**src/rtl/fb_write_arbiter.sv**
```systemverilog
// Two-port round-robin write arbiter for the frame-buffer write port.
// A single registered output slot carries one beat; a burst limit bounds how long one port may hog the slot.
module fb_write_arbiter #(
   parameter int DATA_WIDTH = 32,
   parameter int ADDR_WIDTH = 17,
   parameter int WBEN_WIDTH = 4,
   parameter int MAX_BURST  = 8
) (
   input  logic                  clk,
   input  logic                  rst,
   input  logic [DATA_WIDTH-1:0] in0_data,
   input  logic [ADDR_WIDTH-1:0] in0_addr,
   input  logic [WBEN_WIDTH-1:0] in0_wben,
   input  logic                  in0_rts,
   output logic                  in0_rtr,
   input  logic [DATA_WIDTH-1:0] in1_data,
   input  logic [ADDR_WIDTH-1:0] in1_addr,
   input  logic [WBEN_WIDTH-1:0] in1_wben,
   input  logic                  in1_rts,
   output logic                  in1_rtr,
   output logic [DATA_WIDTH-1:0] mem_data,
   output logic [ADDR_WIDTH-1:0] mem_addr,
   output logic [WBEN_WIDTH-1:0] mem_wben,
   output logic                  mem_valid,
   input  logic                  mem_ready,
   output logic                  cur_grant
);

   localparam int CNT_W = (MAX_BURST > 1) ? $clog2(MAX_BURST) : 1;
   localparam logic [CNT_W-1:0] CNT_LAST = CNT_W'(MAX_BURST - 1);

   typedef enum logic [1:0] {IDLE, GRANT0, GRANT1} state_t;

   state_t           state, state_nxt;
   logic             last_served, last_served_nxt;
   logic [CNT_W-1:0] burst_cnt, burst_cnt_nxt;

   logic                  slot_free;
   logic                  xfer0, xfer1, xfer;
   logic                  gnt_port, own_rts, oth_rts, own_xfer;
   state_t                oth_state;
   logic [DATA_WIDTH-1:0] sel_data;
   logic [ADDR_WIDTH-1:0] sel_addr;
   logic [WBEN_WIDTH-1:0] sel_wben;

   logic [DATA_WIDTH-1:0] data_p1;
   logic [ADDR_WIDTH-1:0] addr_p1;
   logic [WBEN_WIDTH-1:0] wben_p1;
   logic                  vld_p1;

   function automatic logic [CNT_W-1:0] sat_inc(input logic [CNT_W-1:0] cnt);
      return (cnt == CNT_LAST) ? cnt : cnt + CNT_W'(1);
   endfunction

   // Ready depends only on state and slot occupancy, never on rts.
   assign slot_free = !vld_p1 || mem_ready;
   assign in0_rtr   = (state == GRANT0) && slot_free;
   assign in1_rtr   = (state == GRANT1) && slot_free;
   assign xfer0     = in0_rts && in0_rtr;
   assign xfer1     = in1_rts && in1_rtr;
   assign xfer      = xfer0 || xfer1;

   assign gnt_port  = (state == GRANT1);
   assign own_rts   = gnt_port ? in1_rts : in0_rts;
   assign oth_rts   = gnt_port ? in0_rts : in1_rts;
   assign own_xfer  = gnt_port ? xfer1 : xfer0;
   assign oth_state = gnt_port ? GRANT0 : GRANT1;
   assign cur_grant = gnt_port;

   assign sel_data  = gnt_port ? in1_data : in0_data;
   assign sel_addr  = gnt_port ? in1_addr : in0_addr;
   assign sel_wben  = gnt_port ? in1_wben : in0_wben;

   always_comb begin
      state_nxt       = state;
      burst_cnt_nxt   = burst_cnt;
      last_served_nxt = last_served;
      case (state)
         IDLE: begin
            burst_cnt_nxt = '0;
            if (in0_rts && in1_rts) state_nxt = last_served ? GRANT0 : GRANT1;
            else if (in0_rts)       state_nxt = GRANT0;
            else if (in1_rts)       state_nxt = GRANT1;
         end
         GRANT0, GRANT1: begin
            if (!own_rts) begin
               state_nxt       = oth_rts ? oth_state : IDLE;
               burst_cnt_nxt   = '0;
               last_served_nxt = gnt_port;
            end else if (own_xfer) begin
               // Burst-limit handover happens on the last beat, so the other port follows without a bubble.
               if (burst_cnt == CNT_LAST && oth_rts) begin
                  state_nxt       = oth_state;
                  burst_cnt_nxt   = '0;
                  last_served_nxt = gnt_port;
               end else begin
                  burst_cnt_nxt = sat_inc(burst_cnt);
               end
            end
         end
         default: begin
            state_nxt     = IDLE;
            burst_cnt_nxt = '0;
         end
      endcase
   end

   always_ff @(posedge clk or posedge rst) begin
      if (rst) begin
         state       <= IDLE;
         last_served <= 1'b1;
         burst_cnt   <= '0;
      end else begin
         state       <= state_nxt;
         last_served <= last_served_nxt;
         burst_cnt   <= burst_cnt_nxt;
      end
   end

   // Stage p1: registered output slot toward the frame buffer.
   always_ff @(posedge clk or posedge rst) begin
      if (rst) begin
         vld_p1  <= 1'b0;
         data_p1 <= '0;
         addr_p1 <= '0;
         wben_p1 <= '0;
      end else if (xfer) begin
         vld_p1  <= 1'b1;
         data_p1 <= sel_data;
         addr_p1 <= sel_addr;
         wben_p1 <= sel_wben;
      end else if (mem_ready) begin
         vld_p1  <= 1'b0;
      end
   end

   assign mem_data  = data_p1;
   assign mem_addr  = addr_p1;
   assign mem_wben  = wben_p1;
   assign mem_valid = vld_p1;

endmodule

```
**config.mk**
```make
export PLATFORM = asap7
export DESIGN_NAME = fb_write_arbiter
export DESIGN_NICKNAME = d
export VERILOG_FILES = /design/src/rtl/fb_write_arbiter.sv
export SDC_FILE = /design/constraint.sdc
export NUM_CORES = 1
export LEC_CHECK = 0
export BUFFER_PORTS_ARGS = -buffer_cell BUFx4_ASAP7_75t_R
export CORE_MARGIN = 1
export CORE_UTILIZATION = 54
export CORNER = WC
export DETAILED_ROUTE_END_ITERATION = 12
export PLACE_DENSITY = 0.93
export SLEW_MARGIN = 0
export SYNTH_ARGS = -nofsm -noshare
export SYNTH_HDL_FRONTEND = slang
export SYNTH_SLANG_ARGS = --single-unit
```
**constraint.sdc**
```tcl
# times in ps, capacitances in fF
create_clock -name clk -period 1150 [get_ports clk]
set_input_delay 0 -clock clk [delete_from_list [all_inputs] [get_ports clk]]
set_output_delay 0 -clock clk [all_outputs]
set_load 1 [all_outputs]
```
# After elaboration in Yosys (flattened, before gate mapping)
# Cells that the tools add are included.
dict set report totals {
  out_inout_bits 57
  word_cells 58
  ff_bits 60
  in_bits 111
}
dict set report op_classes {
  n_reduce_logical 15
  eq_ne 9
  mux 26
  addsub 1
}
# operator count
set op_table {}
lappend op_table {{$mux W32} 1}
lappend op_table {{$mux W2} 9}
lappend op_table {{$mux W17} 1}
lappend op_table {{$mux W3} 5}
lappend op_table {{$mux W1} 8}
lappend op_table {{$ne A4 B4 Y1 const B} 2}
lappend op_table {{$logic_and A1 B1 Y1} 6}
lappend op_table {{$ne A3 B3 Y1 const B} 2}
lappend op_table {{$reduce_and A3 Y1} 2}
lappend op_table {{$mux W4} 1}
lappend op_table {{$ne A2 B1 Y1 const B} 2}
lappend op_table {{$pmux W2 S2} 1}
lappend op_table {{$add A3 B1 Y3 const B} 1}
lappend op_table {{$eq A3 B3 Y1 const B} 1}
lappend op_table {{$eq A2 B1 Y1 const B} 1}
lappend op_table {{$eq A2 B2 Y1 const B} 1}
lappend op_table {{$logic_not A2 Y1} 1}
lappend op_table {{$logic_or A1 B1 Y1} 2}
lappend op_table {{$reduce_and A2 Y1} 1}
lappend op_table {{$reduce_bool A2 Y1} 1}
lappend op_table {{$reduce_or A2 Y1} 1}
lappend op_table {{$logic_not A1 Y1} 1}

# Longest topological paths before layout
# Gate-level depths: netlist of the first run.
dict set report logic_depth {
  depth_word 8
  mapped_depth 8
  depth_no_buf 5
}

# Worst setup path before layout of the first run
# OpenSTA, ideal clock, no wires.
dict set report synth_path {
  path_kind {flip-flop to flip-flop}
  start {reg state[0]}
  end {reg addr_p1[10] (netlist: mem_addr[10])}
  t_required_ps 1116.0
  slack_ps 746.8
  period_less_slack_ps 403.2
  path_buffers 2
  t_arrival_ps 369.1
  path_stages_with_launch 8
  setup_time_ps 34.0
  path_cell_list {DFFASRHQNx1 -> INVx1 -> OR3x1 -> AO21x2 -> BUFx12f -> INVx4 -> BUFx4f -> OA21x2}
}
dict set report synth_via {
  elab_chain_len 4
  word_cells_on_any_way 8
  classes_between {eq/ne (2); mux (1); reduce/logical (5)}
}
# item line
set synth_lines {}
lappend synth_lines {{start, declared} 34} ;# state_t state, state_nxt;
lappend synth_lines {{start signal, assigned} 114} ;# state <= state_nxt;
lappend synth_lines {{$eq A2 B1 Y1 / $eq A2 B2 Y1 (equally long branches)} {57, 58, 63}}
lappend synth_lines {{$logic_and A1 B1 Y1, on equally long branches} {57, 58}}
lappend synth_lines {{$logic_and A1 B1 Y1, on equally long branches} {59, 60}}
lappend synth_lines {{$logic_or A1 B1 Y1} 61} ;# assign xfer = xfer0 || xfer1;
lappend synth_lines {{end signal, assigned} 130} ;# addr_p1 <= sel_addr;
lappend synth_lines {{end, declared} 47} ;# logic [ADDR_WIDTH-1:0] addr_p1;
# Several ways; a longest one is shown, not always the timed one.
# A chain may end at the register's enable or synchronous reset.

# Worst setup path after layout of the first run
dict set report layout_path {
  start {reg state[0]}
  end {reg data_p1[20] (netlist: mem_data[20])}
}
dict set report layout_via {
  elab_chain_len 4
  word_cells_on_any_way 8
  classes_between {eq/ne (2); mux (1); reduce/logical (5)}
}
# item line
set layout_lines {}
lappend layout_lines {{$eq A2 B1 Y1 / $eq A2 B2 Y1 (equally long branches)} {57, 58, 63}}
lappend layout_lines {{$logic_and A1 B1 Y1, on equally long branches} {57, 58}}
lappend layout_lines {{$logic_and A1 B1 Y1, on equally long branches} {59, 60}}
lappend layout_lines {{$logic_or A1 B1 Y1} 61}
lappend layout_lines {{end signal, assigned} 129} ;# data_p1 <= sel_data;
lappend layout_lines {{end, declared} 46} ;# logic [DATA_WIDTH-1:0] data_p1;
# Several ways; a longest one is shown, not always the timed one.

==> results of run 1 <==
## timing repair
action	4_1_cts	5_1_grt
endpoints found under the setup margin	0	0
hold buffers	26	26
hold endpoints to repair	46	26
## report_power, final
| part | switching (uW) | total (uW) | internal, uW |
|---|---|---|---|
| clock network | 17.7 | 35.4 | 17.7 |
| logic | 78.6 | 185 | 105 |
| registers | 11.3 | 97.6 | 86.2 |
## cells by family after synthesis
family / count (synthesis)
other: 1
DFF: 60
and+or+nand+nor: 178
AOI/OAI and AO/OA: 74
buffers and inverters: 91
## sequential cells by signal (all words and copies together), names as in the netlist
register,count
mem_valid,1
state,2
mem_addr,17
mem_data,32
last_served,1
burst_cnt,3
mem_wben,4
## through the flow
step           utilization  power, uW  setup slack, ps  instances  hold slack [ps]
2_1_floorplan            -        229              747        463             17.3
3_3_place_gp         0.749        276              440        678             48.7
3_5_place_dp         0.749        278              431        678             49.1
4_1_cts              0.786        315              421        720           0.0535
5_1_grt              0.806        328              379        746            0.210
6_report             0.806        318              400        746             2.73
## how the worst min path moves through the flow
stage | to
floorplan | last_served$_DFFE_PP1P_
global placement | mem_data[20]$_DFFE_PP0P_
detailed placement | mem_data[21]$_DFFE_PP0P_
CTS | mem_addr[11]$_DFFE_PP0P_
global route | mem_addr[0]$_DFFE_PP0P_
finish | mem_data[27]$_DFFE_PP0P_
## per-layer routing
layer	global-route usage	share of wire
M6	0	0
M5	0.0654	0.10
M2	0.240	0.28
M3	0.246	0.49
M7	0	0
M4	0.0291	0.12
## tightest hold or removal path, stage by stage
cell and delay, ps:
BUFx4_ASAP7_75t_R 34, AND3x1_ASAP7_75t_R 25, OR3x1_ASAP7_75t_R 42, OA21x2_ASAP7_75t_R 26
## cell type report
| class | count | share of cell area |
|---|---|---|
| Clock buffer | 14 | 0.0194 |
| Clock inverter | 2 | 0.00209 |
| Inverter | 62 | 0.0369 |
| Multi-Input combinational cell | 252 | 0.305 |
| Sequential cell | 60 | 0.297 |
| Tap cell | 72 | 0.0274 |
| Tie cell | 60 | 0.0343 |
| Timing Repair Buffer | 224 | 0.277 |
## cell usage in the layout, fill, tap and decap left out
cell	instances
AND2x2_ASAP7_75t_R	54
AND3x1_ASAP7_75t_R	58
AO21x1_ASAP7_75t_R	5
AO21x2_ASAP7_75t_R	1
AOI211x1_ASAP7_75t_R	1
AOI21x1_ASAP7_75t_R	1
AOI22x1_ASAP7_75t_R	1
BUFx10_ASAP7_75t_R	2
BUFx2_ASAP7_75t_R	66
BUFx4_ASAP7_75t_R	167
BUFx5_ASAP7_75t_R	1
BUFx8_ASAP7_75t_R	2
DFFASRHQNx1_ASAP7_75t_R	60
INVx1_ASAP7_75t_R	57
INVx2_ASAP7_75t_R	3
INVx3_ASAP7_75t_R	2
INVx4_ASAP7_75t_R	2
NAND2x1_ASAP7_75t_R	3
NOR2x1_ASAP7_75t_R	3
OA21x2_ASAP7_75t_R	57
OAI21x1_ASAP7_75t_R	6
OAI22x1_ASAP7_75t_R	2
OR2x2_ASAP7_75t_R	1
OR3x1_ASAP7_75t_R	58
OR4x1_ASAP7_75t_R	1
TIEHIx1_ASAP7_75t_R	60
==> impl.org, run 1 <==
** Critical path
- Capturing point of the worst reg2reg path :: mem_data[20]$_DFFE_PP0P_
- Critical Path AT :: ~800 ps
- Cell with the largest stage delay on the worst path :: DFFASRHQNx1_ASAP7_75t_R
- Register-to-Register Setup Slack :: 400 ps
- The cell family contributing the most delay on the critical path is buffers and inverters.
- Along the worst path, the maximum fanout reaches 39.
- STA puts the critical path data required time at 1219 ps.
- Crit path from :: state[0]$_DFFE_PP0P_
- Critical Path Sink Type :: flip-flop
- Delay of the slowest cell on the worst path :: 188 ps
- The worst setup path is launched from a flip-flop.
- Worst Path Class, Setup :: reg -> reg
- Following the worst setup path forward leads to its endpoint at mem_data[20]$_DFFE_PP0P_.
- Traced cell by cell, the critical path runs through BUFx5 > NAND2x1 > BUFx2 > AND2x2 > OR3x1 > OA21x2.
- Critical register-to-register path startpoint :: state[0]$_DFFE_PP0P_
- Counting buffers and inverters, the worst setup path is 6 cells deep.
- Buf+Inv Stages, Crit Path :: 2
- Cell count of the worst reg-to-reg path :: 6

** Routing
- Post-route antenna net violation count :: 0
- Routed len/inst :: 1.90 um
- M3 Wirelength :: 699 um
- For this run, the detailed router's first-pass iteration total came to 4.
- The detailed router finished its first iteration with 107 violations.
- After detailed routing, the M4 layer carries 171 um of wire.
- Via-to-Cell Ratio :: roughly 6.5
- After detailed routing, the total wire length is 1410 um.
- Via Count :: 4828
- Detailed-route DRC error count :: 0
- Routed length on M2 :: 400 um

** Floorplanning
- After floorplanning, the core was divided into 36 placement rows.
- For this configuration, the core starts out at a cell density of 0.551.
- The floorplan step set the die height to around 12 um.
- Top-level port count :: 168
- The die covers 140 um2.
- Core area :: 95.0 um2
- Die width :: 11.8 um

** Synth
- Yosys warns :: 1
- Cell types with the largest area share after synthesis :: DFFASRHQNx1_ASAP7_75t_R (43%), OA21x2_ASAP7_75t_R (11%), AND3x1_ASAP7_75t_R (9.7%)
- Top cell type's share of synthesized area :: 0.435
- Cell types with the highest counts after synthesis :: DFFASRHQNx1_ASAP7_75t_R (60), AND3x1_ASAP7_75t_R (58), INVx1_ASAP7_75t_R (58), OR3x1_ASAP7_75t_R (58), OA21x2_ASAP7_75t_R (57)
- In the post-synthesis netlist, the cell with the most instances is DFFASRHQNx1_ASAP7_75t_R.
- Of the total synthesized cell area, the portion taken by full adders, half adders and majority gates is 0.
- Of the total synthesized cell area, the portion taken by XOR and XNOR cells is 0.
- Cell Area, Synth :: 52.3 um2
- By area, the combinational part of the netlist is dominated by simple AND/OR/NAND/NOR gates.
- Counting flops with an async set or reset pin after synthesis yields a share of 1.00.
- Share of the yosys chip area belonging to registers :: 0.435
- The synthesized design contains 60 register bits.
- Cell count after synthesis :: slightly above 400
- Yosys cell types :: 24
- The biggest area contributor in the post-synthesis netlist is DFFASRHQNx1_ASAP7_75t_R.
- Top FF cell, synth :: DFFASRHQNx1_ASAP7_75t_R
- Mean Syn Cell Area :: 0.129 um2
- Of the total synthesized cell area, the portion taken by AND, OR, NAND and NOR gates is 0.298.
- The area fraction in compound gates after synthesis is 0.149.

** Clock tree
- The tree is rooted in a BUFx2_ASAP7_75t_R.
- Setup Fix Bufs, Post-CTS :: 0
- The later pin in the worst-skew pair is clocked with a latency of 92 ps.
- Clk sink count :: 60
- TritonCTS built the clock tree.
- Clock buffers created by TritonCTS :: 9
- The number of gates resized after CTS was 0.
- Clock transition at the register clock pins on the worst setup and hold paths after CTS :: ~48 ps
- Buffer depth of the longest clock path :: 2
- CTS H-Tree Depth :: 3

** Final layout
- Post-route cell area :: 76.6 um2
- In the final layout, flip-flops and latches occupy 22.7 um2.
- Share of final-layout standard cells stronger than drive strength 1 :: 0.531
- Count of inserted antenna diode cells :: 0
- The net count of the finished layout is 780.
- Area occupied by multi-input gates :: 23.4 um2
- After filler insertion, the fill cell instance count of the layout stands at 419.
- From synthesis to final layout, the design area changed by 46.3%.

** STA
- The clock period could shrink to between 700 and 800 ps.
- Dividing the final minimum period by the clock period gives 0.652.
- Setup repair after global routing left no endpoint under its margin.
- The number of failing hold endpoints at the final stage came to 0.
- Number of failing setup endpoints in the final timing report :: 0
- Max Slew Vio Count :: 0
- Adding up every negative setup slack in the final design gives 0 ps.
- For this run, the top clock speed supported by timing is 1.33 GHz.
- For the pin with the worst max-slew slack, the measured transition is 293 ps.
- For the final database, setup skew stands at 8.78 ps.
- Normalized max-slew margin :: 0.0839

** Placed design
- Global placement routability congestion :: 0.537
- Input and output buffers added on the ports amount to between 150 and 200.
- After detailed placement, the total cell area comes to 71.1 um2.
- After legalization and detailed placement, the total HPWL measured 966 um.

** Global routing
- Entering global routing, the biggest net connects 55 pins.
- Wire length of the first global-routing pass :: 2110 um
- Leftover overflow at the end of global routing :: 0
- Number of global-route vias before repair :: ~4600
- Across every metal layer, demand over resource in global routing totals 0.118.

** Worst hold path
- Type of the tightest min-delay check :: in -> reg
- Worst hold path cell count :: 4
- The startpoint identified for the worst hold timing path is in1_data[27].

** Power and ir drop
- Power density of the placed cells :: 4150 mW/mm2
- Across the VDD grid, the largest voltage drop is 0.00157 V.
- Static leakage :: 0.830 uW

** Run
- Across the run, the number of max-cap violations was 0.

** Outcome
- The run finished with clean final reports.
No activity file was read; power rests on OpenSTA's default activity.
==> run 2: changes to the inputs <==
CORE_UTILIZATION = 45   (was 54)
PLACE_DENSITY = 0.83   (was 0.93)
clock period = 630 ps   (was 1150 ps; I/O delays follow)
==> impl.org, run 2 (synthesized netlist as in run 1, its figures left out) <==
** Worst hold path
- The tightest min-delay check is of the in -> reg type.
- The worst hold path begins at in1_addr[16].
- Counting instances, the worst hold path has a depth of 4.
- For hold timing, the worst endpoint is mem_addr[16]$_DFFE_PP0P_.

** Clock tree
- The H-tree was split into 3 levels.
- The tree is rooted in a BUFx4_ASAP7_75t_R.
- Hold repair after CTS inserted 7 buffers.
- Buffer depth of the longest clock path :: 2
- Counting the buffers created by CTS gives 9.
- Post-CTS timing repair inserted 0 buffers for setup.
- Clk sink count :: 60
- Clock transition at the register clock pins on the worst setup and hold paths after CTS :: 32 ps
- Clock latency on the worst-skew pair, taken at its later pin, is ~88 ps.
- After clock tree synthesis, the repair step resized 0 gates.
- TritonCTS built the clock tree.

** Final layout
- Largest register FFs :: 32
- Once layout is complete, the cells apart from fillers number 712.
- Summing all non-filler instances in the final layout gives an area of ~74 um2.
- Leaving out fill and tap cells, the most frequent cell in the layout is BUFx4_ASAP7_75t_R.
- In the layout the commonest cells are BUFx4_ASAP7_75t_R (176), DFFASRHQNx1_ASAP7_75t_R (60), TIEHIx1_ASAP7_75t_R (60), OR3x1_ASAP7_75t_R (58), AND3x1_ASAP7_75t_R (58).
- Post-layout utilization of the core :: 0.654
- In the final design database the tool counted 740 nets.
- Compared with the post-synthesis result, the final layout area differs by 41.5%.
- Share of final-layout standard cells stronger than drive strength 1 :: 0.502
- The number of antenna diodes in the final layout is 0.

** Floorplanning
- The die is 12.8 um wide.
- Initial core utilization :: 0.462
- Core area :: 113 um2
- Top-level port count :: 168
- Vertical die dimension :: 12.8 um
- The die covers 163 um2.
- The floorplan has 39 rows.

** STA
- Across the routed clock network, the largest skew measured is between 5 and 6 ps.
- Post-layout worst setup margin :: 102 ps
- Total Negative Setup Slacks :: 0 ps
- Fmax :: 1.89 GHz
- Number of failing setup endpoints in the final timing report :: 0
- Normalized max-slew margin :: 0.413
- The number of failing hold endpoints at the final stage was 0.
- Dividing the final minimum period by the clock period gives 0.838.
- The total count of max-transition violations in the final report came to 0.
- Transition time at the pin with the least slew margin :: 188 ps
- RSZ-0062 raised after global routing :: no
- For the finished layout, the period the worst path requires is roughly 530 ps.

** Routing
- Routed len/inst :: 1.83 um
- For this block, the routed nets add up to 1310 um of wire.
- In this run, the number of DRC markers left after iteration 0 of detailed routing was 101.
- Post-route antenna net violation count :: 0
- The pre-antenna-repair detailed-routing pass consisted of 4 iterations.
- Detailed-route DRC error count :: 0
- In the routed layout, each cell is associated on average with a via count of 6.42.
- Via Count :: 4574

** Critical path
- Buf+Inv Stages, Crit Path :: 4
- Cell with the largest stage delay on the worst path :: DFFASRHQNx1_ASAP7_75t_R
- Critical Path Sink Type :: output pin
- Cell-by-cell listing of the critical path :: INVx2 > NAND2x1 > BUFx3 > INVx1 > BUFx4
- The critical path is of the reg -> out type.
- Critical register-to-register path startpoint :: state[1]$_DFFE_PP0P_
- STA classifies the critical path startpoint as a flip-flop.
- Along the worst path, the maximum fanout reaches 19.
- Across all register-to-register paths, the minimum setup slack is 109 ps.
- Crit path max-delay family :: buffers and inverters
- Data required time of the critical path :: 630 ps
- Delay of the slowest cell on the worst path :: 118 ps
- Cell count of the worst reg-to-reg path :: 6
- Capturing point of the worst reg2reg path :: burst_cnt[2]$_DFFE_PP0P_
- Critical Path AT :: 528 ps

** Run
- Across the run, the number of max-cap violations was 0.

** Placed design
- Timing analysis after detailed placement gives a worst setup slack of between 100 and 150 ps.
- Summed over all nets, the half-perimeter wirelength after detailed placement is 973 um.
- Number of placed instances, taps included :: 688
- During placement, the flow inserted port buffers numbering approximately 170.
- Global placement routability congestion :: 0.530
- Placed Area :: around 70 um2

** Global routing
- Wire length of the first global-routing pass :: 2080 um
- For this run the aggregate overflow at the end of global routing stands at 0.
- Largest net degree at the start of global routing :: 55
- Number of global-route vias before repair :: ~4500
- For this run, the total global-route usage over all layers was measured as 0.0976.

** Power and ir drop
- Summed over all cells, the static leakage comes to between 0.7 and 0.8 uW.
- The worst-case IR drop observed on VDD is between 0.003 and 0.004 V.
- Power density of the placed cells :: 7820 mW/mm2

** Outcome
- Run status :: finished, final reports clean
## run 2: cell types whose count changed in the layout (fill, tap and decap cells not counted), sizes merged
| cell | change |
|---|---|
| BUF | -40 |
## run 2: where the power goes
group	internal (uW)	leakage (uW)	switching (uW)	total, uW
Clock	38.2	0.0314	31.7	69.9
Combinational	190	0.612	144	334
Sequential	158	0.155	16.1	174
## run 2: per-stage QoR
step | total power (uW) | hold slack [ps]
5_1_grt | 601 | 4.60
6_report | 579 | 8.63
2_1_floorplan | 418 | 17.3
4_1_cts | 581 | 0.701
3_5_place_dp | 510 | 61.0
3_3_place_gp | 504 | 60.3
## run 2: routing by layer
| metal | GRT usage | routed length, um | vias to the layer above |
|---|---|---|---|
| M1 | - | - | 1709 |
| M2 | 0.212 | 442 | 2378 |
| M3 | 0.186 | 604 | 374 |
| M4 | 0.0413 | 166 | 113 |
| M5 | 0.0431 | 91 | 0 |
| M6 | 0 | 0 | 0 |
| M7 | 0 | 0 | - |
## run 2: worst max-delay path by stage
stage,start,to,slack (ps),cells past startpoint
2_1_floorplan,state[0]$_DFFE_PP0P_,mem_addr[10]$_DFFE_PP0P_,227,7
3_3_place_gp,state[1]$_DFFE_PP0P_,burst_cnt[1]$_DFFE_PP0P_,129,6
3_5_place_dp,state[1]$_DFFE_PP0P_,burst_cnt[2]$_DFFE_PP0P_,116,6
4_1_cts,state[1]$_DFFE_PP0P_,cur_grant,101,5
5_1_grt,state[1]$_DFFE_PP0P_,cur_grant,79,5
6_report,state[1]$_DFFE_PP0P_,cur_grant,102,5
## run 2: final cells by class
type                    instances  area (um2)
multi-input cells             252        23.4
clock inverters                 2       0.175
flip-flops and latches         60        22.7
tie cells                      60        2.62
well taps                      78        2.27
repair buffers                184        18.4
fillers                       622        39.1
clock buffers                  14        1.65
inverters                      62        2.83
## run 2: worst reg2reg max path: cells and delay by family (launching register included)
kind                   cells  stage delay (ps)
AO/OA/AOI/OAI              3               88
buffers and inverters      2              187
flip-flops                 1              124
AND/OR/NAND/NOR            1               88
==> run 3: changes to the inputs <==
ABC_AREA = 1   (was unset)
clock period = 480 ps   (was 630 ps; I/O delays follow)
==> impl.org, run 3 <==
** Routing
- First-iteration detailed-routing DRC count :: 120
- Detailed routing placed a total of 660 um of wire on M3.
- Dividing the detail-routed wire length by the instance count gives 1.68 um.
- Post-route antenna net violation count :: 0
- In the routed design, unresolved DRC markers number 0.
- For this run, the detailed router's first-pass iteration total came to 3.
- Dividing the detail-routed via count by the number of cells gives 6.07.
- The detailed router put a total of 462 um of wire on M2.
- Via Count :: 4942
- Detailed routing placed a total of 159 um of wire on M4.
- The routed design has 1360 um of wire.

** Critical path
- The slowest stage of the critical path belongs to the cell DFFASRHQNx1_ASAP7_75t_R.
- The number of buffers and inverters on the critical path is 4.
- Counting buffers and inverters, the worst setup path is 7 cells deep.
- The worst register-to-register path ends at mem_data[13]$_DFFE_PP0P_.
- Data on the critical path is required at its endpoint by roughly 540 ps.
- Critical register-to-register path startpoint :: state[0]$_DFFE_PP0P_
- Critical Path Sink Type :: flip-flop
- Cell-by-cell listing of the critical path :: INVx2 > NOR2x1 > INVx2 > BUFx3 > AO21x1 > BUFx2 > AO21x1
- For the worst flop-to-flop path, the logic depth is 7.
- In this run the register-to-register setup slack is 12 ps.
- Delay of the slowest cell on the worst path :: 125 ps
- The setup path with the least slack is of type reg -> reg.
- Crit path max-delay family :: buffers and inverters
- Critical Path AT :: 526 ps
- The worst setup path is launched from a flip-flop.
- Max FO, Critical Path :: 15

** Floorplanning
- Number of placement rows :: 39
- Die Area :: 164 um2
- Top-level port count :: around 170
- Core area :: 113 um2
- In this run the vertical extent of the chip is 12.8 um.
- In this run the horizontal extent of the chip is 12.8 um.
- For this configuration, the core starts out at a cell density of 0.463.

** Placed design
- Routability-driven placement finished with a final weighted congestion of 0.541.
- Summed over all nets, the half-perimeter wirelength after detailed placement is 983 um.
- In this run the tool buffered the top-level ports with around 170 buffer cells.
- The number of placed instances, taps included, is 705.
- Placed Area :: 73.0 um2

** Clock tree
- Clock Tree Root :: BUFx4_ASAP7_75t_R
- After clock tree synthesis, the clock-pin slew on the worst setup and hold paths is 29 ps.
- TritonCTS built the clock tree.
- CTS H-Tree Depth :: 3
- Clk sink count :: 60
- Buffer depth of the longest clock path :: 2
- Setup Fix Bufs, Post-CTS :: 0
- The clock reaches the later pin of the worst-skew pair after 87 ps.
- Counting the buffers created by CTS gives 9.

** Synth
- Each instance of the synthesized netlist takes up on average 0.125 um2.
- Cell Area, Synth :: 52.4 um2
- Counting flops and latches in the post-synthesis netlist gives 60.
- Biggest area consumer among synthesized cells :: DFFASRHQNx1_ASAP7_75t_R
- The most used flip-flop cell after synthesis is DFFASRHQNx1_ASAP7_75t_R.
- The share of synthesized area in the top cell type comes to 0.434.
- By instance count, the leading cell after synthesis is AO21x1_ASAP7_75t_R.
- For this run, the number of Yosys warnings is 1.
- By area the synthesized netlist is led by DFFASRHQNx1_ASAP7_75t_R (43%), AO21x1_ASAP7_75t_R (18%), NOR2x1_ASAP7_75t_R (9.7%).
- Counting every instance in the synthesized netlist gives 420.
- Fraction of synthesis flops using an asynchronous set or reset pin :: 1.00
- Yosys cell types :: 22
- The share of the Yosys chip area taken by registers is 0.434.
- Cell types with the highest counts after synthesis :: AO21x1_ASAP7_75t_R (108), INVx1_ASAP7_75t_R (66), DFFASRHQNx1_ASAP7_75t_R (60)

** STA
- RSZ-0062 raised after global routing :: no
- Number of failing setup endpoints in the final timing report :: 0
- Timing would allow up to 2.14 GHz.
- The number of failing hold endpoints at the final stage was 0.
- Post-route minimum period :: about 470 ps
- Max Slew Vio Count :: 0
- Normalized max-slew margin :: 0.291
- In the finished design, the share of the clock period the worst path needs comes to 0.975.
- In the final timing run, aggregate negative setup slack is 0 ps.
- For the pin with the worst max-slew slack, the measured transition is 227 ps.
- Layout Skew :: 5.93 ps

** Final layout
- The register with the most flip-flops in the layout has 32 of them.
- After routing the design area is 81.7 um2.
- Relative to the synthesized area, the layout overhead comes to 55.9%.
- Total number of nets in the final design :: 843
- The count of cells in the finished layout, fillers not included, comes to between 800 and 900.
- The number of antenna diodes in the final layout is 0.
- Share of final-layout standard cells stronger than drive strength 1 :: 0.404
- Leading cell type in the layout, fill and taps excluded :: BUFx4_ASAP7_75t_R
- Post-layout utilization of the core :: 0.722
- The top cell types in the final layout, fill and taps aside, are BUFx4_ASAP7_75t_R (177), AO21x1_ASAP7_75t_R (108), BUFx2_ASAP7_75t_R (101), INVx1_ASAP7_75t_R (65).

** Outcome
- The run finished with clean final reports.

** Global routing
- Wire length of the first global-routing pass :: roughly 2200 um
- Leftover overflow at the end of global routing :: 0
- Total global routing track utilization :: 0.101
- Largest net degree at the start of global routing :: 83
- The via count of the first global-routing pass came to 4729.

** Power and ir drop
- Of the total power, registers draw 0.293.
- For this design the total switching power over the nets is between 200 and 300 uW.
- Dividing total power by cell area gives a power density of 9850 mW/mm2.
- The share of total power dissipated in the clock network is 0.114.
- For this design the static power due to leakage is 0.876 uW.
- Maximum VDD drop :: 0.00562 V
- Fraction of power consumed by combinational cells :: 0.594
- Of the total power, the share spent switching nets is 0.367.
- Cell internal power was estimated by the tool at ~500 uW.

** Run
- Max-cap violations in this run came to 0.

** Worst hold path
- Beginning of the worst hold path :: in1_data[29]
- The worst hold path was traced through 4 stages.
- Type of the tightest min-delay check :: in -> reg
- Capture endpoint of the worst hold path :: mem_data[29]$_DFFE_PP0P_
==> run 3: power by group through the flow <==
stage	clock (uW)	combinational (uW)	sequential, uW
6_report	91.5	478	236
5_1_grt	96.5	502	240
4_1_cts	92.7	477	236
3_5_place_dp	0	447	238
3_3_place_gp	0	442	237
2_1_floorplan	0	315	232
==> run 3: routing by layer <==
layer,global-route usage,vias up,part of all wire
M4,0.0367,100,0.12
M2,0.220,2564,0.34
M3,0.198,361,0.48
M7,0,-,0
M5,0.0424,0,0.059
M1,-,1917,-
M6,0,0,0
==> run 3: how the worst max path moves through the flow <==
stage | from | end | slack (ps)
finish | state[0]$_DFFE_PP0P_ | mem_data[13]$_DFFE_PP0P_ | 12
global route | state[1]$_DFFE_PP0P_ | mem_data[13]$_DFFE_PP0P_ | 0.3
CTS | state[0]$_DFFE_PP0P_ | mem_data[2]$_DFFE_PP0P_ | 18
detailed placement | state[0]$_DFFE_PP0P_ | burst_cnt[2]$_DFFE_PP0P_ | 20
global placement | state[0]$_DFFE_PP0P_ | burst_cnt[1]$_DFFE_PP0P_ | 29
floorplan | state[0]$_DFFE_PP0P_ | burst_cnt[0]$_DFFE_PP0P_ | 77
==> run 3: cell type report <==
cell class              instances  area (um2)
flip-flops and latches         60        22.7
fillers                       556        31.4
clock buffers                  15        1.82
inverters                      69        3.12
well taps                      78        2.27
repair buffers                271        24.9
multi-input cells             261        24.2
tie cells                      60        2.62
==> run 3: timing repair <==
action | 4_1_cts | 5_1_grt
hold buffers | 85 | 9
gates resized for setup | 0 | 1
endpoints found under the hold margin | 101 | 9
endpoints found under the setup margin | 0 | 5
==> run 3: per-stage QoR <==
stage | setup slack (ps) | power (uW) | hold WS (ps)
6_report | 11.9 | 805 | 3.13
3_3_place_gp | 29.4 | 679 | 75.7
5_1_grt | 0.278 | 838 | 0.239
4_1_cts | 18.2 | 806 | 0.0820
2_1_floorplan | 77.2 | 547 | 35.0
3_5_place_dp | 20.5 | 685 | 75.5
==> run 3: cell families after synthesis <==
group           count (synthesis)  share of synthesized area
buf+inv                        98                      0.103
simple gates                  135                      0.239
compound gates                124                      0.218
xor+xnor                        2                    0.00612
flops                          60                      0.434
other cells                     1                   0.000834
==> run 3: worst reg2reg max path, stage by stage (launching register included) <==
cell and delay [ps]:
DFFASRHQNx1_ASAP7_75t_R 125, INVx2_ASAP7_75t_R 43, NOR2x1_ASAP7_75t_R 43, INVx2_ASAP7_75t_R 65, BUFx3_ASAP7_75t_R 69, AO21x1_ASAP7_75t_R 41, BUFx2_ASAP7_75t_R 28, AO21x1_ASAP7_75t_R 26
